This run uses the ASAP7 PDK with modified .lib files. The gates' delay, capacitance and power values were changed, so the results differ from those of the original ASAP7. The other PDK files (.lef, .gds, wire RC) are unchanged.

## src/rtl/wb_mailbox.sv

```systemverilog
// wb_mailbox: Wishbone B4 classic mailbox with TX/RX word FIFOs; optional irq_o under WB_MAILBOX_IRQ_EN
module wb_mailbox_fifo #(
  parameter int DEPTH = 8,
  parameter int CW = $clog2(DEPTH) + 1
) (
  input  logic          clk_i,
  input  logic          rst_ni,
  input  logic          flush,
  input  logic          push,
  input  logic          pop,
  input  logic [31:0]   din,
  output logic [31:0]   head,
  output logic [CW-1:0] count,
  output logic          full,
  output logic          empty
);
  localparam int PW = $clog2(DEPTH);
  logic [31:0] mem [DEPTH];
  logic [PW-1:0] wp, rp;
  always_ff @(posedge clk_i or negedge rst_ni)
    if (!rst_ni) begin
      wp <= '0;
      rp <= '0;
      count <= '0;
    end else if (flush) begin
      wp <= '0;
      rp <= '0;
      count <= '0;
    end else begin
      wp <= wp + PW'(push);
      rp <= rp + PW'(pop);
      count <= count + CW'(push) - CW'(pop);
    end
  always_ff @(posedge clk_i)
    if (push && !flush) mem[wp] <= din;
  assign head = mem[rp];
  assign full = count == CW'(DEPTH);
  assign empty = count == '0;
endmodule

module wb_mailbox #(
  parameter int ADDR_WIDTH = 32,
  parameter int FIFO_DEPTH = 8,
  parameter logic [ADDR_WIDTH-1:0] BASE_ADDR = 32'h0030_0000
) (
  input  logic                  clk_i,
  input  logic                  rst_ni,
  input  logic [ADDR_WIDTH-1:0] wb_addr_i,
  input  logic [31:0]           wb_wdata_i,
  output logic [31:0]           wb_rdata_o,
  input  logic                  wb_wr_en_i,
  input  logic [3:0]            wb_byte_en_i,
  input  logic                  wb_stb_i,
  input  logic                  wb_cyc_i,
  output logic                  wb_ack_o,
  output logic                  m_valid_o,
  input  logic                  m_ready_i,
  output logic [31:0]           m_data_o,
  input  logic                  s_valid_i,
  output logic                  s_ready_o,
  input  logic [31:0]           s_data_i
`ifdef WB_MAILBOX_IRQ_EN
  ,
  output logic                  irq_o
`endif
);
  localparam int CW = $clog2(FIFO_DEPTH) + 1;
  typedef enum logic {IDLE, ACK} state_e;
  state_e state_q, state_d;
  logic acc, hit, wr, rd, tx_req, rx_req, stat_wr, ctrl_wr;
  logic tx_full, tx_empty, rx_full, rx_empty, tx_en_q, irq_en_q, tx_ovf_q, rx_udf_q;
  logic [1:0] sel;
  logic [CW-1:0] tx_cnt, rx_cnt;
  logic [31:0] tx_head, rx_head, status, ctrl_rd, rd_val;
  logic unused;
  assign unused = ^{wb_byte_en_i, wb_addr_i[1:0]};
  always_ff @(posedge clk_i or negedge rst_ni)
    if (!rst_ni) state_q <= IDLE;
    else state_q <= state_d;
  always_comb begin
    acc = state_q == IDLE && wb_cyc_i && wb_stb_i;
    state_d = acc ? ACK : IDLE;
  end
  assign wb_ack_o = state_q == ACK;
  assign hit = wb_addr_i[ADDR_WIDTH-1:4] == BASE_ADDR[ADDR_WIDTH-1:4];
  assign sel = wb_addr_i[3:2];
  assign wr = acc & hit & wb_wr_en_i;
  assign rd = acc & hit & ~wb_wr_en_i;
  assign tx_req = wr & (sel == 2'd0);
  assign rx_req = rd & (sel == 2'd1);
  assign stat_wr = wr & (sel == 2'd2);
  assign ctrl_wr = wr & (sel == 2'd3);
  wb_mailbox_fifo #(.DEPTH(FIFO_DEPTH)) u_tx (
    .clk_i(clk_i), .rst_ni(rst_ni), .flush(ctrl_wr & wb_wdata_i[1]),
    .push(tx_req & ~tx_full), .pop(m_valid_o & m_ready_i), .din(wb_wdata_i),
    .head(tx_head), .count(tx_cnt), .full(tx_full), .empty(tx_empty)
  );
  wb_mailbox_fifo #(.DEPTH(FIFO_DEPTH)) u_rx (
    .clk_i(clk_i), .rst_ni(rst_ni), .flush(ctrl_wr & wb_wdata_i[2]),
    .push(s_valid_i & s_ready_o), .pop(rx_req & ~rx_empty), .din(s_data_i),
    .head(rx_head), .count(rx_cnt), .full(rx_full), .empty(rx_empty)
  );
  assign m_valid_o = tx_en_q & ~tx_empty;
  assign m_data_o = tx_empty ? '0 : tx_head;
  assign s_ready_o = ~rx_full;
  assign status = {6'd0, rx_udf_q, tx_ovf_q, 8'(rx_cnt), 8'(tx_cnt), 4'd0, rx_empty, rx_full, tx_empty, tx_full};
  assign ctrl_rd = {28'd0, irq_en_q, 2'b00, tx_en_q};
  assign rd_val = !rd ? '0 : sel == 2'd1 ? (rx_empty ? '0 : rx_head) : sel == 2'd2 ? status : sel == 2'd3 ? ctrl_rd : '0;
  always_ff @(posedge clk_i or negedge rst_ni)
    if (!rst_ni) begin
      wb_rdata_o <= '0;
      tx_en_q <= 1'b0;
      tx_ovf_q <= 1'b0;
      rx_udf_q <= 1'b0;
    end else begin
      wb_rdata_o <= rd_val;
      if (ctrl_wr) tx_en_q <= wb_wdata_i[0];
      tx_ovf_q <= (tx_ovf_q & ~(stat_wr & wb_wdata_i[24])) | (tx_req & tx_full);
      rx_udf_q <= (rx_udf_q & ~(stat_wr & wb_wdata_i[25])) | (rx_req & rx_empty);
    end
`ifdef WB_MAILBOX_IRQ_EN
  always_ff @(posedge clk_i or negedge rst_ni)
    if (!rst_ni) begin
      irq_en_q <= 1'b0;
      irq_o <= 1'b0;
    end else begin
      if (ctrl_wr) irq_en_q <= wb_wdata_i[3];
      irq_o <= (irq_en_q & ~rx_empty) | tx_ovf_q | rx_udf_q;
    end
`else
  assign irq_en_q = 1'b0;
`endif
endmodule
```

## config.mk

```make
export PLATFORM = asap7
export DESIGN_NAME = wb_mailbox
export DESIGN_NICKNAME = d
export VERILOG_FILES = /design/src/rtl/wb_mailbox.sv
export SDC_FILE = /design/constraint.sdc
export NUM_CORES = 1
export LEC_CHECK = 0
export ABC_AREA = 1
export BC_NLDM_LIB_FILES = /design/modified/asap7sc7p5t_AO_RVT_FF_nldm_211120.lib /design/modified/asap7sc7p5t_INVBUF_RVT_FF_nldm_220122.lib /design/modified/asap7sc7p5t_OA_RVT_FF_nldm_211120.lib /design/modified/asap7sc7p5t_SIMPLE_RVT_FF_nldm_211120.lib /design/modified/asap7sc7p5t_SEQ_RVT_FF_nldm_220123.lib
export BUFFER_PORTS_ARGS = -buffer_cell BUFx3_ASAP7_75t_R
export CAP_MARGIN = 20
export CORE_MARGIN = 1.2
export CORE_UTILIZATION = 50
export CORNER = BC
export CTS_CLUSTER_SIZE = 10
export DETAILED_ROUTE_END_ITERATION = 10
export GPL_TIMING_DRIVEN = 0
export PLACE_DENSITY = 0.69
export SYNTH_ARGS = -nofsm -noshare
export SYNTH_HDL_FRONTEND = slang
export SYNTH_HIERARCHICAL = 1
export SYNTH_MINIMUM_KEEP_SIZE = 0
export SYNTH_SLANG_ARGS = --single-unit
export TNS_END_PERCENT = 1
```

## constraint.sdc

```tcl
# times in ps, capacitances in fF
create_clock -name clk_i -period 509 [get_ports clk_i]
set_input_delay 25.45 -clock clk_i [delete_from_list [all_inputs] [get_ports clk_i]]
set_output_delay 25.45 -clock clk_i [all_outputs]
set_load 0.5 [all_outputs]
```

## asap7_excerpts/config.mk

```make
# Some lines of asap7/config.mk
# A value set with ?= is a default, which the design's own settings replace.
export DONT_USE_CELLS          = *x1p*_ASAP7* *xp*_ASAP7*
export DONT_USE_CELLS          += SDF* ICG*
export PLACE_DENSITY ?= 0.60
export MIN_ROUTING_LAYER       ?= M2
export MIN_CLK_ROUTING_LAYER   ?= M4
export MAX_ROUTING_LAYER       ?= M7
```

## asap7_excerpts/tech.lef

```lef
# Some lines of asap7/lef/asap7_tech_1x_201209.lef
LAYER M2
  TYPE ROUTING ;
  DIRECTION HORIZONTAL ;
  WIDTH 0.018 ;
  PITCH 0.045 0.036 ;
END M2
LAYER M3
  TYPE ROUTING ;
  DIRECTION VERTICAL ;
  PITCH 0.036 ;
  WIDTH 0.018 ;
END M3
LAYER M4
  TYPE ROUTING ;
  DIRECTION HORIZONTAL ;
  PITCH 0.048 ;
  WIDTH 0.024 ;
END M4
LAYER M5
  TYPE ROUTING ;
  DIRECTION VERTICAL ;
  PITCH 0.048 ;
  WIDTH 0.024 ;
END M5
LAYER M6
  TYPE ROUTING ;
  DIRECTION HORIZONTAL ;
  PITCH 0.064 ;
  WIDTH 0.032 ;
END M6
LAYER M7
  TYPE ROUTING ;
  DIRECTION VERTICAL ;
  PITCH 0.064 ;
  WIDTH 0.032 ;
  TYPE ROUTING ;
  DIRECTION VERTICAL ;
END M7
# Some lines of asap7/lef/asap7sc7p5t_28_R_1x_220121a.lef
SITE asap7sc7p5t
  CLASS CORE ;
  SIZE 0.054 BY 0.270 ;
END asap7sc7p5t
```

## asap7_excerpts/setRC.tcl

```tcl
# Some lines of asap7/setRC.tcl
# Resistance in kohm and capacitance in fF, per um of wire. Final timing uses extracted values instead.
set_layer_rc -layer M2 -resistance 4.62311E-02 -capacitance 1.84542E-01
set_layer_rc -layer M3 -resistance 3.63251E-02 -capacitance 1.53955E-01
set_layer_rc -layer M4 -resistance 2.03083E-02 -capacitance 1.89434E-01
set_layer_rc -layer M5 -resistance 1.93005E-02 -capacitance 1.71593E-01
set_layer_rc -layer M6 -resistance 1.18619E-02 -capacitance 1.76146E-01
set_layer_rc -layer M7 -resistance 1.25311E-02 -capacitance 1.47030E-01
set_wire_rc -signal -resistance 3.23151E-02 -capacitance 1.73323E-01
set_wire_rc -clock -resistance 5.13971E-02 -capacitance 1.44549E-01
```

## asap7_excerpts/modified/cells.lib

```liberty
/* modified .lib: these are not the original PDK's values */
/* Excerpt of the modified library that the flow read. Cells: for some kinds of gate, the type with
   the most instances after synthesis (run 1). Some cells of the worst setup path after layout (run
   1) are included. Delay tables are given for some arcs of that path, cut to the rows and columns
   near its slews and loads. The other tables are samples, cut to their first index points. Units
   and nominal conditions, the same in each file, are given once. Other cells, attributes and tables
   are omitted. */
/* /design/modified/asap7sc7p5t_AO_RVT_FF_nldm_211120.lib (modified) */
library (asap7sc7p5t_AO_RVT_FF_nldm_211120) {
  delay_model : table_lookup;
  capacitive_load_unit (1,ff);
  leakage_power_unit : "1pW";
  time_unit : "1ps";
  voltage_unit : "1V";
  input_threshold_pct_fall : 50;
  input_threshold_pct_rise : 50;
  nom_voltage : 0.77;
  output_threshold_pct_fall : 50;
  output_threshold_pct_rise : 50;
  slew_lower_threshold_pct_fall : 10;
  slew_lower_threshold_pct_rise : 10;
  slew_upper_threshold_pct_fall : 90;
  slew_upper_threshold_pct_rise : 90;
  lu_table_template (delay_template_7x7_x1) {
    variable_1 : input_net_transition;
    variable_2 : total_output_net_capacitance;
  }
  power_lut_template (power_template_7x7_x1) {
    variable_1 : input_transition_time;
    variable_2 : total_output_net_capacitance;
  }
  cell (AO21x1_ASAP7_75t_R) {
    area : 0.08748;
    leakage_power () {
      value : 83.6554;
    }
    pin (Y) {
      direction : output;
      function : "(A1 * A2) + (B)";
      max_capacitance : 46.08;
      timing () {
        related_pin : "A1";
        timing_sense : positive_unate;
        timing_type : combinational;
        cell_rise (delay_template_7x7_x1) {
          index_1 ("5, 10");
          index_2 ("0.72, 1.44, 2.88");
          values ( \
            "8.4908, 10.0572, 12.8628", \
            "9.09537, 10.6643, 13.4662" \
          );
        }
      }
      internal_power () {
        related_pin : "B";
        when : "(!A1 * !A2)";
        rise_power (power_template_7x7_x1) {
          index_1 ("5, 10");
          index_2 ("0.72, 1.44, 2.88");
          values ( \
            "0.0859485, 0.0899919, 0.0934984", \
            "0.0818216, 0.0851488, 0.0887782" \
          );
        }
      }
    }
    pin (A1) {
      direction : input;
      capacitance : 0.663409;
    }
    pin (A2) {
      direction : input;
      capacitance : 0.678565;
    }
    pin (B) {
      direction : input;
      capacitance : 0.678875;
    }
  }
}
/* /design/modified/asap7sc7p5t_INVBUF_RVT_FF_nldm_220122.lib (modified) */
library (asap7sc7p5t_INVBUF_RVT_FF_nldm_211120) {
  lu_table_template (delay_template_7x7_x1) {
    variable_1 : input_net_transition;
    variable_2 : total_output_net_capacitance;
  }
  cell (BUFx2_ASAP7_75t_R) {
    area : 0.0729;
    leakage_power () {
      value : 99.1556;
    }
    pin (Y) {
      direction : output;
      function : "A";
      max_capacitance : 92.16;
    }
    pin (A) {
      direction : input;
      capacitance : 0.623205;
    }
  }
  cell (BUFx3_ASAP7_75t_R) {
    area : 0.08748;
    pin (Y) {
      direction : output;
      function : "A";
      max_capacitance : 92.16;
      timing () {
        related_pin : "A";
        timing_sense : positive_unate;
        timing_type : combinational;
        cell_fall (delay_template_7x7_x1) {
          index_1 ("5, 10");
          index_2 ("1.44, 2.88");
          values ( \
            "7.91395, 8.96071", \
            "8.96298, 10.0105" \
          );
        }
      }
    }
    pin (A) {
      direction : input;
      capacitance : 0.748994;
    }
  }
  cell (INVx1_ASAP7_75t_R) {
    area : 0.04374;
    leakage_power () {
      value : 40.1179;
    }
    pin (Y) {
      direction : output;
      function : "!A";
      max_capacitance : 46.08;
      timing () {
        related_pin : "A";
        timing_sense : negative_unate;
        timing_type : combinational;
        cell_fall (delay_template_7x7_x1) {
          index_1 ("20, 40");
          index_2 ("2.88, 5.76, 11.52, 23.04");
          values ( \
            "7.8974, 11.6871, 18.9395, 33.5697", \
            "10.2819, 14.9874, 22.4988, 37.1095" \
          );
        }
      }
    }
    pin (A) {
      direction : input;
      capacitance : 0.711065;
    }
  }
}
/* /design/modified/asap7sc7p5t_OA_RVT_FF_nldm_211120.lib (modified) */
library (asap7sc7p5t_OA_RVT_FF_nldm_211120) {
  lu_table_template (delay_template_7x7_x1) {
    variable_1 : input_net_transition;
    variable_2 : total_output_net_capacitance;
  }
  power_lut_template (power_template_7x7_x1) {
    variable_1 : input_transition_time;
    variable_2 : total_output_net_capacitance;
  }
  cell (OAI21x1_ASAP7_75t_R) {
    area : 0.11664;
    leakage_power () {
      value : 81.5014;
    }
    pin (Y) {
      direction : output;
      function : "(!A1 * !A2) + (!B)";
      max_capacitance : 46.08;
      timing () {
        related_pin : "A1";
        timing_sense : negative_unate;
        timing_type : combinational;
        cell_rise (delay_template_7x7_x1) {
          index_1 ("5, 10, 20");
          index_2 ("0.72, 1.44, 2.88");
          values ( \
            "4.6507, 5.81942, 8.08067", \
            "5.56901, 6.71939, 8.98756", \
            "7.10156, 8.52445, 10.9541" \
          );
        }
      }
      internal_power () {
        related_pin : "B";
        when : "(!A1 * A2)";
        rise_power (power_template_7x7_x1) {
          index_1 ("5, 10, 20");
          index_2 ("0.72, 1.44, 2.88");
          values ( \
            "0.367631, 0.37474, 0.384627", \
            "0.359115, 0.363404, 0.372468", \
            "0.359217, 0.362472, 0.365863" \
          );
        }
      }
    }
    pin (A1) {
      direction : input;
      capacitance : 1.17725;
    }
    pin (A2) {
      direction : input;
      capacitance : 1.02497;
    }
    pin (B) {
      direction : input;
      capacitance : 1.30995;
    }
  }
}
/* /design/modified/asap7sc7p5t_SIMPLE_RVT_FF_nldm_211120.lib (modified) */
library (asap7sc7p5t_SIMPLE_RVT_FF_nldm_250407) {
  lu_table_template (delay_template_7x7) {
    variable_1 : input_net_transition;
    variable_2 : total_output_net_capacitance;
  }
  cell (AND2x2_ASAP7_75t_R) {
    area : 0.08748;
    cell_leakage_power : 113.323;
    leakage_power () {
      value : 113.323;
    }
    pin (Y) {
      direction : output;
      function : "(A * B)";
      max_capacitance : 92.16;
      timing () {
        related_pin : "A";
        timing_sense : positive_unate;
        timing_type : combinational;
        cell_fall (delay_template_7x7) {
          index_1 ("20, 40, 80");
          index_2 ("1.44, 2.88");
          values ( \
            "15.6544, 17.4377", \
            "19.8145, 21.6765", \
            "25.7066, 27.724" \
          );
        }
      }
    }
    pin (A) {
      direction : input;
      capacitance : 0.74084;
    }
    pin (B) {
      direction : input;
      capacitance : 0.755884;
    }
  }
  cell (AND3x1_ASAP7_75t_R) {
    area : 0.08748;
    pin (Y) {
      direction : output;
      function : "(A * B * C)";
      max_capacitance : 46.08;
      timing () {
        related_pin : "A";
        timing_sense : positive_unate;
        timing_type : combinational;
        cell_rise (delay_template_7x7) {
          index_1 ("10, 20, 40");
          index_2 ("1.44, 2.88, 5.76, 11.52");
          values ( \
            "15.7243, 19.2343, 25.5594, 37.6162", \
            "17.7368, 21.2579, 27.5794, 39.648", \
            "20.4539, 24.0657, 30.5152, 42.6342" \
          );
        }
      }
    }
    pin (A) {
      direction : input;
      capacitance : 0.855852;
    }
    pin (B) {
      direction : input;
      capacitance : 0.802306;
    }
    pin (C) {
      direction : input;
      capacitance : 0.845496;
    }
  }
  cell (FAx1_ASAP7_75t_R) {
    area : 0.20412;
    cell_leakage_power : 191.968;
    leakage_power () {
      value : 191.968;
    }
    pin (CON) {
      direction : output;
      function : "(!A * !B) + (!A * !CI) + (!B * !CI)";
      max_capacitance : 46.08;
      timing () {
        related_pin : "A";
        timing_sense : negative_unate;
        timing_type : combinational;
        cell_rise (delay_template_7x7) {
          index_1 ("5, 10, 20");
          index_2 ("0.72, 1.44, 2.88");
          values ( \
            "8.14674, 10.3391, 14.6756", \
            "8.93223, 11.1319, 15.4813", \
            "10.3691, 12.5687, 16.929" \
          );
        }
      }
    }
    pin (SN) {
      direction : output;
      function : "(A * B * !CI) + (A * !B * CI) + (!A * B * CI) + (!A * !B * !CI)";
      max_capacitance : 46.08;
    }
    pin (A) {
      direction : input;
      capacitance : 2.6154;
    }
    pin (B) {
      direction : input;
      capacitance : 2.86973;
    }
    pin (CI) {
      direction : input;
      capacitance : 2.11365;
    }
  }
  cell (NAND2x1_ASAP7_75t_R) {
    area : 0.08748;
    cell_leakage_power : 75.2135;
    leakage_power () {
      value : 75.2135;
    }
    pin (Y) {
      direction : output;
      function : "(!A) + (!B)";
      max_capacitance : 46.08;
      timing () {
        related_pin : "A";
        timing_sense : negative_unate;
        timing_type : combinational;
        cell_rise (delay_template_7x7) {
          index_1 ("5, 10, 20");
          index_2 ("0.72, 1.44");
          values ( \
            "5.04071, 6.34218", \
            "6.10609, 7.41533", \
            "7.9913, 9.54908" \
          );
        }
      }
    }
    pin (A) {
      direction : input;
      capacitance : 1.43504;
    }
    pin (B) {
      direction : input;
      capacitance : 1.43713;
    }
  }
  cell (NOR2x1_ASAP7_75t_R) {
    area : 0.08748;
    cell_leakage_power : 32.111;
    leakage_power () {
      value : 32.111;
    }
    pin (Y) {
      direction : output;
      function : "(!A * !B)";
      max_capacitance : 46.08;
      timing () {
        related_pin : "B";
        timing_sense : negative_unate;
        timing_type : combinational;
        cell_rise (delay_template_7x7) {
          index_1 ("10, 20, 40");
          index_2 ("2.88, 5.76");
          values ( \
            "7.41759, 11.5932", \
            "9.1663, 13.3626", \
            "11.7248, 16.8505" \
          );
        }
      }
    }
    pin (A) {
      direction : input;
      capacitance : 1.13302;
    }
    pin (B) {
      direction : input;
      capacitance : 1.14836;
    }
  }
  cell (OR2x2_ASAP7_75t_R) {
    area : 0.08748;
    cell_leakage_power : 106.799;
    leakage_power () {
      value : 106.799;
    }
    pin (Y) {
      direction : output;
      function : "(A) + (B)";
      max_capacitance : 92.16;
      timing () {
        related_pin : "A";
        timing_sense : positive_unate;
        timing_type : combinational;
        cell_rise (delay_template_7x7) {
          index_1 ("5, 10");
          index_2 ("1.44, 2.88, 5.76");
          values ( \
            "10.1414, 11.8137, 14.7617", \
            "11.2495, 12.9175, 15.8709" \
          );
        }
      }
    }
    pin (A) {
      direction : input;
      capacitance : 0.545413;
    }
    pin (B) {
      direction : input;
      capacitance : 0.54344;
    }
  }
  cell (TIEHIx1_ASAP7_75t_R) {
    area : 0.04374;
    cell_leakage_power : 0.830252;
    leakage_power () {
      value : 0.830252;
    }
    pin (H) {
      direction : output;
      function : "1";
    }
  }
  cell (XNOR2x2_ASAP7_75t_R) {
    area : 0.16038;
    cell_leakage_power : 162.083;
    leakage_power () {
      value : 162.083;
    }
    pin (Y) {
      direction : output;
      function : "(A * B) + (!A * !B)";
      max_capacitance : 92.16;
      timing () {
        related_pin : "A";
        timing_sense : non_unate;
        timing_type : combinational;
        cell_rise (delay_template_7x7) {
          index_1 ("5, 10");
          index_2 ("1.44, 2.88");
          values ( \
            "11.8191, 13.1115", \
            "12.4777, 13.7732" \
          );
        }
      }
    }
    pin (A) {
      direction : input;
      capacitance : 1.42856;
    }
    pin (B) {
      direction : input;
      capacitance : 1.33893;
    }
  }
}
/* /design/modified/asap7sc7p5t_SEQ_RVT_FF_nldm_220123.lib (modified) */
library (asap7sc7p5t_SEQ_RVT_FF_nldm_220123) {
  lu_table_template (delay_template_7x7) {
    variable_1 : input_net_transition;
    variable_2 : total_output_net_capacitance;
  }
  power_lut_template (passive_power_template_7x1) {
    variable_1 : input_transition_time;
  }
  cell (DFFASRHQNx1_ASAP7_75t_R) {
    area : 0.37908;
    pin (QN) {
      direction : output;
      function : "IQN";
      max_capacitance : 46.08;
      timing () {
        related_pin : "CLK";
        timing_sense : non_unate;
        timing_type : rising_edge;
        cell_rise (delay_template_7x7) {
          index_1 ("5, 10");
          index_2 ("5.76, 11.52");
          values ( \
            "41.4277, 53.6103", \
            "42.557, 54.767" \
          );
        }
      }
    }
    pin (CLK) {
      direction : input;
      capacitance : 0.4629;
    }
    pin (D) {
      direction : input;
      capacitance : 0.573555;
    }
    pin (RESETN) {
      direction : input;
      capacitance : 0.738676;
    }
    pin (SETN) {
      direction : input;
      capacitance : 1.0713;
    }
    ff (IQN,IQNN) {
      clear : "!SETN";
      clocked_on : "CLK";
      next_state : "!D";
      preset : "!RESETN";
    }
  }
  cell (DFFHQNx1_ASAP7_75t_R) {
    area : 0.2916;
    leakage_power () {
      value : 171.796;
    }
    pin (QN) {
      direction : output;
      function : "IQN";
      max_capacitance : 46.08;
    }
    pin (CLK) {
      direction : input;
      capacitance : 0.480249;
      internal_power () {
        when : "(!D * !QN)";
        fall_power (passive_power_template_7x1) {
          index_1 ("5, 10");
          values ( \
            "0.423364, 0.419947" \
          );
        }
      }
    }
    pin (D) {
      direction : input;
      capacitance : 0.571642;
    }
    ff (IQN,IQNN) {
      clocked_on : "CLK";
      next_state : "!D";
    }
  }
}
```

(results with the modified .lib)
[After elaboration in Yosys (flattened, before gate mapping)]
Memory sizes are Yosys's and may differ from the RTL's.
Index checks and enable logic that the tools add are counted.
Operators by class
  multiplexer cells: 17
  equality and inequality tests: 6
  bitwise operators: 30
  $add $sub $neg: 8
  reduce and logical (&&, ||, !) cells: 9
Operators by type and width (count)
  $mux 32: 4
  $eq 28x18->1 const B: 1
  $mux 26: 1
  $and 1x1->1: 20
  $add 3x1->3: 4
  $mux 3: 4
  $add 4x1->4: 2
  $eq 4x4->1 const B: 2
  $logic_not 4->1: 2
  $mux 4: 2
  $not 1->1: 8
  $sub 4x1->4: 2
  $mux 1: 6
  $eq 2x2->1 const B: 2
  $logic_and 1x1->1: 4
  $eq 2x1->1 const B: 1
  $logic_not 1->1: 2
  $logic_not 2->1: 1
  $or 1x1->1: 2
Storage, ports and cells
  logic and storage cells: 83
  output and inout port bits: 67
  register bits: 56
  memories: 2
  input bits: 107
  RAM bits: 512
Memories
  u_rx.mem: words 8, width 32, rd ports 1, clocked after memory_dff 0, wr ports 1, line 18  | logic [31:0] mem [DEPTH];
  u_tx.mem: words 8, width 32, rd ports 1, clocked after memory_dff 0, wr ports 1, line 18

[Longest topological paths before layout]
Gate-level depths: netlist (run 1).
  depth after elaboration: 11
  gate-level depth with buffers: 17
  depth with buffers taken out: 15

[Hierarchy]
Netlist (run 1), hierarchy kept.
Modules (own cells, without submodules)
  wb_mailbox_fifo (u_rx): cells an instance 1411, instances 1, area each 186.566 µm², sequential area each 78.440 µm²
  wb_mailbox_fifo (u_tx): cells an instance 1410, instances 1, area each 186.493 µm², sequential area each 78.440 µm²
  wb_mailbox: cells an instance 248, instances 1, area each 33.038 µm², sequential area each 13.647 µm²

[Worst setup path before layout (run 1)]
No wires, ideal clock.
  path type: reg-to-reg
  start: register u_rx.count[1]
  end: memory u_rx.mem[3][10]
  stages on the path, launching flop included: 12
  buffers on the path: 2
  data required time: 498.1 ps
  arrival: 170.8 ps
  library setup time: 10.9 ps
  path slack: 327.3 ps
  cells stage by stage: DFFASRHQNx1 -> INVx1 -> NOR2x1 -> AND3x1 -> INVx1 -> AND2x2 -> NAND2x2 -> NOR2x2 -> NAND2x1 -> BUFx6f -> BUFx2 -> OA21x2
Between the ends
  cells in the longest elaborated chain, start to end: 6
Ends and longest elaborated chain
  start, declared: line 13  | output logic [CW-1:0] count,
  start signal, assigned: line 32  | count <= count + CW'(push) - CW'(pop);
  $eq 4x4->1: line 37  | assign full = count == CW'(DEPTH);
  net rx_full: line 71  | logic tx_full, tx_empty, rx_full, rx_empty, tx_en_q, irq_en_q, tx_ovf_q, rx_udf_q;
  $not 1->1: line 105  | assign s_ready_o = ~rx_full;
  net s_ready_o: line 60  | output logic s_ready_o,
  $and 1x1->1: line 100  | .push(s_valid_i & s_ready_o), .pop(rx_req & ~rx_empty), .din(s_data_i),
  $logic_and 1x1->1: line 35  | if (push && !flush) mem[wp] <= din;
  $mux 1: line 35
  $mux 1 (not written as such): line 35
  end, declared: line 18
The timed path passes the listed nets, and every way through them passes these cells.

[Worst setup path in the final report (run 1)]
  start: register u_tx.count[1]
  end: output port m_data_o[3]
Between the ends
  cells in the longest elaborated chain, start to end: 2
Ends and longest elaborated chain
  start, declared: line 13
  start signal, assigned: line 32
  $logic_not 4->1: line 38  | assign empty = count == '0;
  net tx_empty: line 71
  $mux 32: line 104  | assign m_data_o = tx_empty ? '0 : tx_head;
  end, declared: line 58  | output logic [31:0] m_data_o,
The timed path passes the listed nets, and every way through them passes these cells.

[The excerpt's cells in the synthesized netlist (run 1)]
Cells by type
  AO21x1: count 581, area of all instances 50.826 µm²
  DFFHQNx1: count 512, area of all instances 149.299 µm²
  OAI21x1: count 415, area of all instances 48.406 µm²
  NAND2x1: count 278, area of all instances 24.319 µm²
  INVx1: count 221, area of all instances 9.667 µm²
  AND2x2: count 173, area of all instances 15.134 µm²
  BUFx2: count 169, area of all instances 12.320 µm²
  NOR2x1: count 121, area of all instances 10.585 µm²
  DFFASRHQNx1: count 56, area of all instances 21.228 µm²
  BUFx3: count 29, area of all instances 2.537 µm²
  AND3x1: count 8, area of all instances 0.700 µm²
  TIEHIx1: count 3, area of all instances 0.131 µm²
  FAx1: count 2, area of all instances 0.408 µm²
  XNOR2x2: count 2, area of all instances 0.321 µm²
  OR2x2: count 2, area of all instances 0.175 µm²
  types not in the excerpt (17): count 497, area of all instances 60.040 µm²
  all cells: count 3069, area of all instances 406.097 µm²

[Cell delays on the worst setup path of the routed design (run 1)]
Extracted parasitics: loads include the wires, and delays are computed at the effective capacitance, not at the whole load.
Launch
  path type: reg-to-output
  clock arrival at the launching flip-flop: 46.6 ps
Arc by arc
  DFFASRHQNx1: pins CLK -> QN, transitions rise -> rise, wire delay to the input 0.0 ps, input slew 5.8 ps, fanout 4, load capacitance 6.68 fF, arc delay 43.1 ps
  INVx1: pins A -> Y, transitions rise -> fall, wire delay to the input 1.1 ps, input slew 37.8 ps, fanout 4, load capacitance 5.71 fF, arc delay 14.3 ps
  NOR2x1: pins B -> Y, transitions fall -> rise, wire delay to the input 0.5 ps, input slew 19.9 ps, fanout 4, load capacitance 4.21 fF, arc delay 11.0 ps
  AND3x1: pins A -> Y, transitions rise -> rise, wire delay to the input 0.3 ps, input slew 16.8 ps, fanout 3, load capacitance 4.38 fF, arc delay 23.7 ps
  INVx1: pins A -> Y, transitions rise -> fall, wire delay to the input 0.4 ps, input slew 24.7 ps, fanout 5, load capacitance 8.87 fF, arc delay 15.6 ps
  BUFx2: pins A -> Y, transitions fall -> fall, wire delay to the input 1.2 ps, input slew 28.0 ps, fanout 10, load capacitance 10.30 fF, arc delay 18.8 ps
  AND2x2: pins A -> Y, transitions fall -> fall, wire delay to the input 3.9 ps, input slew 23.9 ps, fanout 1, load capacitance 0.98 fF, arc delay 15.9 ps
  BUFx3: pins A -> Y, transitions fall -> fall, wire delay to the input 0.1 ps, input slew 5.1 ps, fanout 1, load capacitance 0.74 fF, arc delay 7.4 ps
At the end point
  arrival: 203.9 ps
  data required time: 483.6 ps
  path slack: 279.7 ps

(results with the modified .lib)
==> metrics, run 1 <==
Rows 104; Reg area 171 um^2; area leader, netlist DFFHQNx1; Clk pin slew, worst setup/hold paths 6 ps; DRT iter0 DRCs 532; H-tree level count 3; Critical Path, Cell by Cell INVx1, NOR2x1, AND3x1, INVx1, BUFx2, AND2x2, BUFx3; post-DP HPWL 7.47 mm; Final Setup Violations 0; R2R Path End u_rx/mem[5][6]$_DFFE_PP_; instance count on the critical path 7; share of layout cells above drive strength 1 33.3%; top fanout value on the critical path 10; actual slew at the worst max-slew pin 102 ps; setup_tns 0 ps; first-pass GRT wire length 15.7 mm; GRT busiest layer M3; M4 Use GR 2.76%; reg-to-reg setup timing slack 293 ps; die width 30.9 um; core area 798 um^2; largest net degree at the start of global routing 41; Synth top cells by count AO21x1, DFFHQNx1, OAI21x1, NAND2x1, OA21x2; Avg Inst Size Synth 0.132 um^2; via/cell ratio 7.68; Post-CTS Setup Inserts 0; Nets 3689; most used flip-flop cell after synthesis DFFHQNx1; P per Cell Area 13000 mW/mm^2; worst skew pair latency 52 ps; synthesized area 406 um^2; number of cells on the worst reg-to-reg path 12; crit path setup slack, layout 280 ps; CTS tree done; outcome complete, no violations; synth top area cells DFFHQNx1, AO21x1, OAI21x1; r2r startpoint u_rx/count[1]$_DFF_PN0_; Worst path most repeated cell INVx1; final hold vios 0; leakage 328 nW; All-Layer GR Usage 12.9%; DRC viols 0; post-detailed-route wirelength per cell 2.69 um; Setup crit start u_tx/count[1]$_DFF_PN0_; Routed Wire Length 10.4 mm; GR Util M2 26.9%; Rel. slew slack 68.2%; Crit path max-delay family buffers and inverters; Vert. Die Dim 30.9 um; Critical-path top delay cell DFFASRHQNx1; Layout fillers 4096; RSZ-0062 raised after global routing no; CTS sink count 568; vias in the first global route 28.3k; Worst Setup Path Type reg -> out; worst stage delay on the critical path 43 ps; Worst Path Arrival 204 ps; Crit path required time 484 ps; multi-input logic area 202 um^2; vias 29.7k; CTS max path bufs 3; Initial Util 50.9%; Routability Congestion 0.592; total CTS buffers 66; router iterations before antenna repair 4; Ys Warns 34; io pins 174; final worst-path cycle share 45.1%; full die area 955 um^2; Post-synth ARST share 9.86%; area share of the largest cell type after synthesis 36.8%; register area share after synthesis 42.0%; total congestion overflow 0; most frequent cell after synthesis AO21x1; worst setup path end m_data_o[3]; worst setup slack after placement 303 ps; Worst VDD drop 4.71 mV; Worst setup EP type output pin; Buf/Inv on CP 4; Clk Tree Root Cell BUFx8; Max Freq 4.36 GHz; Unique masters post-synth 32; Post-Syn Instances 3069; post-layout min period 229 ps; Critical Path Source Type flip-flop; synthesized flop and latch total 568; DRT antenna net count 0; area delta synth->final 15.8%; Hold Path Class in -> reg; GR Util M3 29.2%; max cap viols 0; Post-Route Skew 6.97 ps; I/O Buffers 167; ant diodes 0; count of pins over their slew limit 0
-- flip-flops by register name, summed over array words and instances, names as in the netlist, 3 cells and up --
| register | cells |
|---|---|
| wb_rdata_o | 32 |
| u_tx/count | 4 |
| u_rx/rp | 3 |
| u_tx/rp | 3 |
| u_rx/mem | 256 |
| u_tx/wp | 3 |
| u_rx/count | 4 |
| u_rx/wp | 3 |
| u_tx/mem | 256 |
-- where the power goes --
part	internal [mW]	total, mW	switching (mW)
registers	1.39	1.70	0.306
clock network	1.14	1.87	0.728
logic	1.08	2.54	1.45
total	3.61	6.10	2.49
-- metrics by stage --
| step | cells | utilization [%] | area, um^2 | hold WS [ps] | total power, mW |
|---|---|---|---|---|---|
| global route | 3863 | 59.0 | 470 | 1.01 | 6.29 |
| CTS | 3863 | 59.0 | 470 | 0.0871 | 6.10 |
| finish | 3863 | 59.0 | 470 | 4.11 | 6.10 |
| floorplan | 3122 | - | 408 | 12.9 | 3.69 |
| detailed placement | 3550 | 54.0 | 431 | 29.3 | 4.17 |
| global placement | 3550 | 54.0 | 431 | 29.1 | 4.13 |
-- worst min path at each step --
stage / from / to / cells past startpoint
after global placement: u_tx/mem[4][30]$_DFFE_PP_ / u_tx/mem[4][30]$_DFFE_PP_ / 2
after CTS: s_data_i[18] / u_rx/mem[7][18]$_DFFE_PP_ / 4
after detailed placement: u_tx/mem[4][25]$_DFFE_PP_ / u_tx/mem[4][25]$_DFFE_PP_ / 2
after global routing: s_data_i[18] / u_rx/mem[7][18]$_DFFE_PP_ / 4
after floorplan: rst_ni / rx_udf_q$_DFF_PN0_ / 0
final: wb_wdata_i[5] / u_tx/mem[7][5]$_DFFE_PP_ / 4
-- cell type report --
| type | count | area share, % |
|---|---|---|
| inverters | 226 | 2.13 |
| clock buffers | 85 | 4.59 |
| repair buffers | 390 | 6.56 |
| well taps | 261 | 1.62 |
| tie cells | 56 | 0.521 |
| flip-flops and latches | 568 | 36.3 |
| clock inverters | 5 | 0.391 |
| multi-input cells | 2035 | 43.0 |
| plain buffers | 237 | 4.91 |
-- cell families after synthesis --
| family | share of synthesized area (%) |
|---|---|
| and+or+nand+nor | 14.7 |
| xor gates and xnor gates | 0.158 |
| AOI/OAI and AO/OA | 34.9 |
| buffers and inverters | 8.16 |
| DFF | 42.0 |
| other | 0.0323 |
| adders and majority gates | 0.101 |
-- cell usage in the layout (no fill, tap or decap), types with 3 or more instances in the layout --
cell / instances
NOR3x1: 5
OA21x2: 260
TIEHIx1: 56
CKINVDCx12: 4
BUFx6f: 12
NAND3x1: 13
AOI21x1: 135
AND2x4: 9
INVx2: 3
BUFx16f: 58
AND2x2: 173
NOR2x1: 121
BUFx12f: 23
NAND2x1: 278
BUFx8: 10
BUFx4f: 4
DFFHQNx1: 512
OAI21x1: 415
BUFx2: 409
NAND2x2: 16
AND3x1: 8
INVx1: 221
DFFASRHQNx1: 56
BUFx3: 196
AO21x1: 581
NOR2x2: 8
-- worst register-to-register path: cells and delay by family (launching register included) --
family | cells | stage delay [ps]
buffers and inverters | 4 | 53
DFF | 1 | 43
and+or+nand+nor | 7 | 106
AOI/OAI and AO/OA | 1 | 8
-- timing repair --
action                    CTS  global route
resized for setup           0             0
hold buffers              223             0
hold endpoints to repair  563             0
-- routing by layer --
layer,vias up,routed length (um)
M5,0,390
M7,-,0
M6,0,0
M3,1718,5500
M1,11145,-
M4,318,920
M2,16480,3580
Note: power is estimated with default switching activity, not from simulation.
==> inputs of run 2 (changes only) <==
Settings changed: ABC_AREA 1 to 0, PLACE_DENSITY 0.69 to 0.72.
Clock period 509 ps to 190 ps, I/O delays scaled along.
(results with the modified .lib)
==> run 2 against run 1 <==
Effect of this change: the run now ends with setup timing unresolved; area after synthesis shrank 4.4%; clock skew grew 0.34 ps; routed wire length shrank 5.9%; clock power grew to 2.7 times the previous value; global-route usage shrank 0.46 points; via count shrank 2.9%; critical endpoint is now u_rx/mem[2][23]$_DFFE_PP_.
==> metrics, run 2 <==
post-DP HPWL 6.60 mm; failing checks setup timing; area leader, netlist DFFHQNx1; CTS max path bufs 3; DR WL M3 5.05 mm; CTS sink count 568; reg-to-reg setup timing slack -3 ps; Routed M2 length 3.50 mm; Final Power 13.5 mW; DRT antenna net count 0; DRT iter0 DRCs 557; Post-Route Skew 7.31 ps; Avg Inst Size Synth 0.131 um^2; commonest cells after routing, fill and taps aside DFFHQNx1, NOR2x1, BUFx2, AO21x1, NAND2x1; Ys Warns 34; die width 30.3 um; final worst-path cycle share 101%; Critical Path Source Type flip-flop; Clk pin slew, worst setup/hold paths 6 ps; area delta synth->final 20.2%; RSZ-0062 raised after global routing yes; Worst VDD drop 13.3 mV; Synth top cells by count DFFHQNx1, NOR2x1, AO21x1, NAND2x1, INVx1; commonest non-fill, non-tap cell in the layout DFFHQNx1; Post-Syn Instances 2973; Max Freq 5.19 GHz; via/cell ratio 7.41; Worst Path Arrival 233 ps; worst setup path end u_rx/mem[2][23]$_DFFE_PP_; router iterations before antenna repair 5; I/O Buffers 166; Worst Setup Path Type reg -> reg; All-Layer GR Usage 12.5%; Setup crit start wb_ack_o$_DFF_PN0_; worst skew pair latency 49 ps; M4 wire length 937 um; max cap viols 0; Vert. Die Dim 30.3 um; post-detailed-route wirelength per cell 2.52 um; Routed Wire Length 9.78 mm; total congestion overflow 0; final hold vios 0; first-pass GRT wire length 14.7 mm; H-tree level count 3; Nets 3716; Final Setup Violations 20; Clk Tree Root Cell BUFx8; synthesized area 388 um^2; io pins 174; Layout fillers 3806; largest net degree at the start of global routing 57; ant diodes 0; Routability Congestion 0.584; Crit path required time 230 ps; top fanout value on the critical path 10; setup_tns -20.6 ps; Unique masters post-synth 42; synth top area cells DFFHQNx1, NOR2x1, AO21x1; full die area 916 um^2; outcome finished, violations left; Largest regs u_rx/mem: 256 flops, u_tx/mem: 256 flops, wb_rdata_o: 32 flops; most used flip-flop cell after synthesis DFFHQNx1; total CTS buffers 66; area share of the largest cell type after synthesis 38.5%; Rows 102; Worst setup EP type flip-flop; P per Cell Area 28900 mW/mm^2; CTS tree done; core area 766 um^2; count of pins over their slew limit 0; actual slew at the worst max-slew pin 181 ps; Post-synth ARST share 9.86%; worst setup slack after placement -34.7 ps; register area share after synthesis 43.9%; DRC viols 0; vias in the first global route 26.9k; vias 28.8k; R2R Path End u_rx/mem[2][23]$_DFFE_PP_; r2r startpoint wb_ack_o$_DFF_PN0_; Rel. slew slack 43.5%; share of layout cells above drive strength 1 41.4%; post-layout min period 193 ps; Hold Path Class in -> async; synthesized flop and latch total 568; Initial Util 50.7%; leakage 343 nW; number of cells on the worst reg-to-reg path 13; crit path setup slack, layout -2.72 ps; most frequent cell after synthesis DFFHQNx1
==> run 2: layout make-up <==
class,count,area [um^2],area share [%]
Buffer,220,23.4,5.01
Clock buffer,85,21.6,4.63
Clock inverter,6,2.04,0.438
Inverter,268,11.9,2.55
Multi-Input combinational cell,1913,186,39.9
Sequential cell,568,171,36.6
Tap cell,256,7.46,1.60
Tie cell,56,2.45,0.525
Timing Repair Buffer,514,41.2,8.83
==> run 2: timing repair <==
item | 4_1_cts | 5_1_grt
endpoints found under the hold margin | 582 | 0
hold buffers | 304 | 0
gates resized for setup | 53 | 60
pin swaps | 13 | 6
endpoints found under the setup margin | 542 | 471
gates cloned | 0 | 2
setup buffers | 23 | 19
==> run 2: power breakdown <==
group / switching [mW] / internal, mW / leakage [nW] / total [mW]
combinational: 1.81 / 2.06 / 231 / 3.87
sequential: 0.922 / 3.73 / 87.3 / 4.65
clock: 1.93 / 3.05 / 25.3 / 4.97
total: 4.65 / 8.84 / 343 / 13.5
==> run 2: worst max-delay path, cell delays in order, from the launching register on <==
cell and delay [ps]:
DFFASRHQNx1 35, NAND3x1 12, NOR3x1 11, AND2x4 17
AND5x2 13, BUFx6f 9, INVx5 4, BUFx12f 9
AND5x2 18, BUFx6f 10, BUFx6f 9, BUFx6f 9
NOR2x1 5, AO21x2 12
==> run 2: worst min-delay path by stage <==
stage	end	slack, ps	depth (start not counted)
2_1_floorplan	rx_udf_q$_DFF_PN0_	-3	0
3_3_place_gp	wb_rdata_o[7]$_DFF_PN0_	17	1
3_5_place_dp	wb_rdata_o[4]$_DFF_PN0_	17	1
4_1_cts	u_tx/mem[6][16]$_DFFE_PP_	0.01	6
5_1_grt	u_rx/mem[6][26]$_DFFE_PP_	1	6
6_report	wb_rdata_o[7]$_DFF_PN0_	4	5
==> run 2: cells by family (layout without fill, tap and decap cells) <==
| group | count (synthesis) | in the layout | synth area share, % |
|---|---|---|---|
| xor gates and xnor gates | 16 | 16 | 0.661 |
| adders and majority gates | 2 | 2 | 0.105 |
| and+or+nand+nor | 977 | 977 | 22.9 |
| DFF | 568 | 568 | 43.9 |
| AOI/OAI and AO/OA | 918 | 918 | 24.0 |
| buffers and inverters | 489 | 1093 | 8.31 |
| other | 3 | 56 | 0.0338 |
==> run 2: routing by layer <==
metal | vias to the layer above | GRT usage, % | share of wire, %
M7 | - | 0 | 0
M1 | 10981 | - | -
M4 | 253 | 2.39 | 9.6
M2 | 15795 | 27.5 | 36
M3 | 1759 | 27.5 | 52
M5 | 0 | 2.80 | 3.0
M6 | 0 | 0 | 0
==> run 2: through the flow <==
| step | std cells | area, um^2 | util, % | hold slack, ps |
|---|---|---|---|---|
| 5_1_grt | 3886 | 466 | 60.9 | 1.10 |
| 2_1_floorplan | 3026 | 391 | - | -3.01 |
| 3_3_place_gp | 3448 | 413 | 53.9 | 17.3 |
| 4_1_cts | 3865 | 462 | 60.3 | 0.0116 |
| 3_5_place_dp | 3448 | 413 | 53.9 | 16.6 |
| 6_report | 3886 | 466 | 60.9 | 4.07 |
==> inputs of run 3 (changes only) <==
Clock period 190 ps to 170 ps, I/O delays scaled along.
(results with the modified .lib)
==> run 3 against run 2 <==
Effect of this change: the run still ends with setup timing unresolved; non-clock buffer count rose by 63; worst setup slack worse by 15 ps; sequential share of layout area down 1.0 points; clock-buffer cell count up 3; final area up 2.9%; maximum frequency grew 2.4%; combinational power is 17% higher; worst hold slack worse by 2.4 ps.
==> metrics, run 3 (synthesis gave the netlist of run 2 again) <==
post-DP HPWL 6.56 mm; All-Layer GR Usage 12.6%; Vert. Die Dim 30.3 um; Clk Tree Root Cell BUFx8; total CTS buffers 66; max cap viols 0; router iterations before antenna repair 5; final worst-path cycle share 111%; Setup crit start wb_ack_o$_DFF_PN0_; Worst Path Arrival 223 ps; CTS max path bufs 3; final hold vios 0; full die area 916 um^2; Critical Path Source Type flip-flop; Worst Setup Path Type reg -> reg; Reg area 171 um^2; Routed M2 length 3.53 mm; Largest regs u_rx/mem: 256 flops, u_tx/mem: 256 flops, wb_rdata_o: 32 flops; outcome finished, violations left; Final Instance Count excl. Fillers 3951; commonest non-fill, non-tap cell in the layout DFFHQNx1; Rel. slew slack 48.1%; worst setup slack after placement -54.0 ps; Clk pin slew, worst setup/hold paths 5 ps; Initial Util 50.7%; io pins 174; first-pass GRT wire length 14.8 mm; Nets 3779; largest net degree at the start of global routing 57; Post-Route Skew 5.72 ps; vias 29.3k; share of layout cells above drive strength 1 43.0%; area delta synth->final 23.7%; DRT iter0 DRCs 558; Layout fillers 3658; H-tree level count 3; ant diodes 0; Worst VDD drop 15.8 mV; actual slew at the worst max-slew pin 166 ps; M4 wire length 1.03 mm; RSZ-0062 raised after global routing yes; Worst setup EP type flip-flop; crit path setup slack, layout -18.1 ps; Hold Path Class in -> async; post-layout min period 188 ps; CTS sink count 568; Routed Wire Length 10.0 mm; Final Setup Violations 543; core area 766 um^2; die width 30.3 um; DP Cell Count 3448; DRC viols 0; commonest cells after routing, fill and taps aside DFFHQNx1, BUFx2, NOR2x1, AO21x1, NAND2x1; worst skew pair latency 49 ps; failing checks setup timing; P per Cell Area 31900 mW/mm^2; total congestion overflow 0; DR WL M3 5.18 mm; uppermost layer routed M7; I/O Buffers 166; top fanout value on the critical path 10; leakage 367 nW; CTS tree done; multi-input logic area 187 um^2; post-route cell area 480 um^2; Routability Congestion 0.580; Crit path required time 205 ps; Cell Area, Placed 413 um^2; count of pins over their slew limit 0; Finished Core Util 62.7%; vias in the first global route 27.5k; Max Freq 5.32 GHz; setup_tns -6277 ps; post-detailed-route wirelength per cell 2.54 um; r2r startpoint wb_ack_o$_DFF_PN0_; via/cell ratio 7.42; Rows 102; DRT antenna net count 0
==> run 3: cell count changes in the layout (fill, tap and decap cells not counted), sizes merged <==
| cell | previous run | this run |
|---|---|---|
| CKINVDC | 6 | 5 |
| BUF | 819 | 885 |
==> run 3: layout make-up <==
class	count	share of cell area [%]
Clock inverter	5	0.383
Inverter	268	2.51
Clock buffer	88	4.54
Multi-Input combinational cell	1913	39.0
Tie cell	56	0.510
Sequential cell	568	35.5
Timing Repair Buffer	579	9.96
Buffer	218	6.01
Tap cell	256	1.56
==> run 3: critical path, cell delays in order (launching register included) <==
cell,delay [ps]
DFFASRHQNx1,35
NAND3x1,14
NOR3x1,10
AND2x4,15
BUFx6f,8
AND5x2,15
INVx3,6
BUFx12f,9
AND5x2,19
BUFx6f,10
BUFx6f,11
AO21x2,11
==> run 3: worst paths after layout <==
check | end | slack, ps | depth (start not counted)
max reg2reg | u_tx/mem[1][4]$_DFFE_PP_ | -18 | 11
max in group asynchronous | wb_rdata_o[26]$_DFF_PN0_ | 116 | 5
min in group clk_i | u_tx/mem[6][13]$_DFFE_PP_ | 3 | 6
max | u_tx/mem[1][4]$_DFFE_PP_ | -18 | 11
min reg2reg | u_rx/mem[1][28]$_DFFE_PP_ | 30 | 2
min | wb_rdata_o[5]$_DFF_PN0_ | 2 | 5
==> run 3: stage by stage <==
stage / total power, mW / hold WS (ps)
final: 15.3 / 1.71
after floorplan: 8.65 / -4.01
after global routing: 15.8 / 0.136
after global placement: 9.13 / 15.7
after CTS: 15.2 / 0.0938
after detailed placement: 9.21 / 16.0
==> run 3: power breakdown <==
part	total [mW]	internal, mW	leakage, nW	switching [mW]
Sequential	5.20	4.17	87.3	1.04
Combinational	4.54	2.46	255	2.07
Clock	5.59	3.43	25.5	2.16
==> run 3: layer usage <==
metal  vias to the layer above  track usage [%]
M6                           2           0.0267
M3                        1926             27.7
M4                         270             2.68
M7                           -           0.0422
M1                       11109                -
M5                           2             2.56
M2                       16005             28.0
==> run 3: what timing repair did <==
item,in CTS,in global routing
endpoints found under the hold margin,580,0
setup buffers,56,15
endpoints found under the setup margin,554,546
gates resized for setup,216,64
hold buffers,326,0
cloned,5,11
pin swaps,55,37
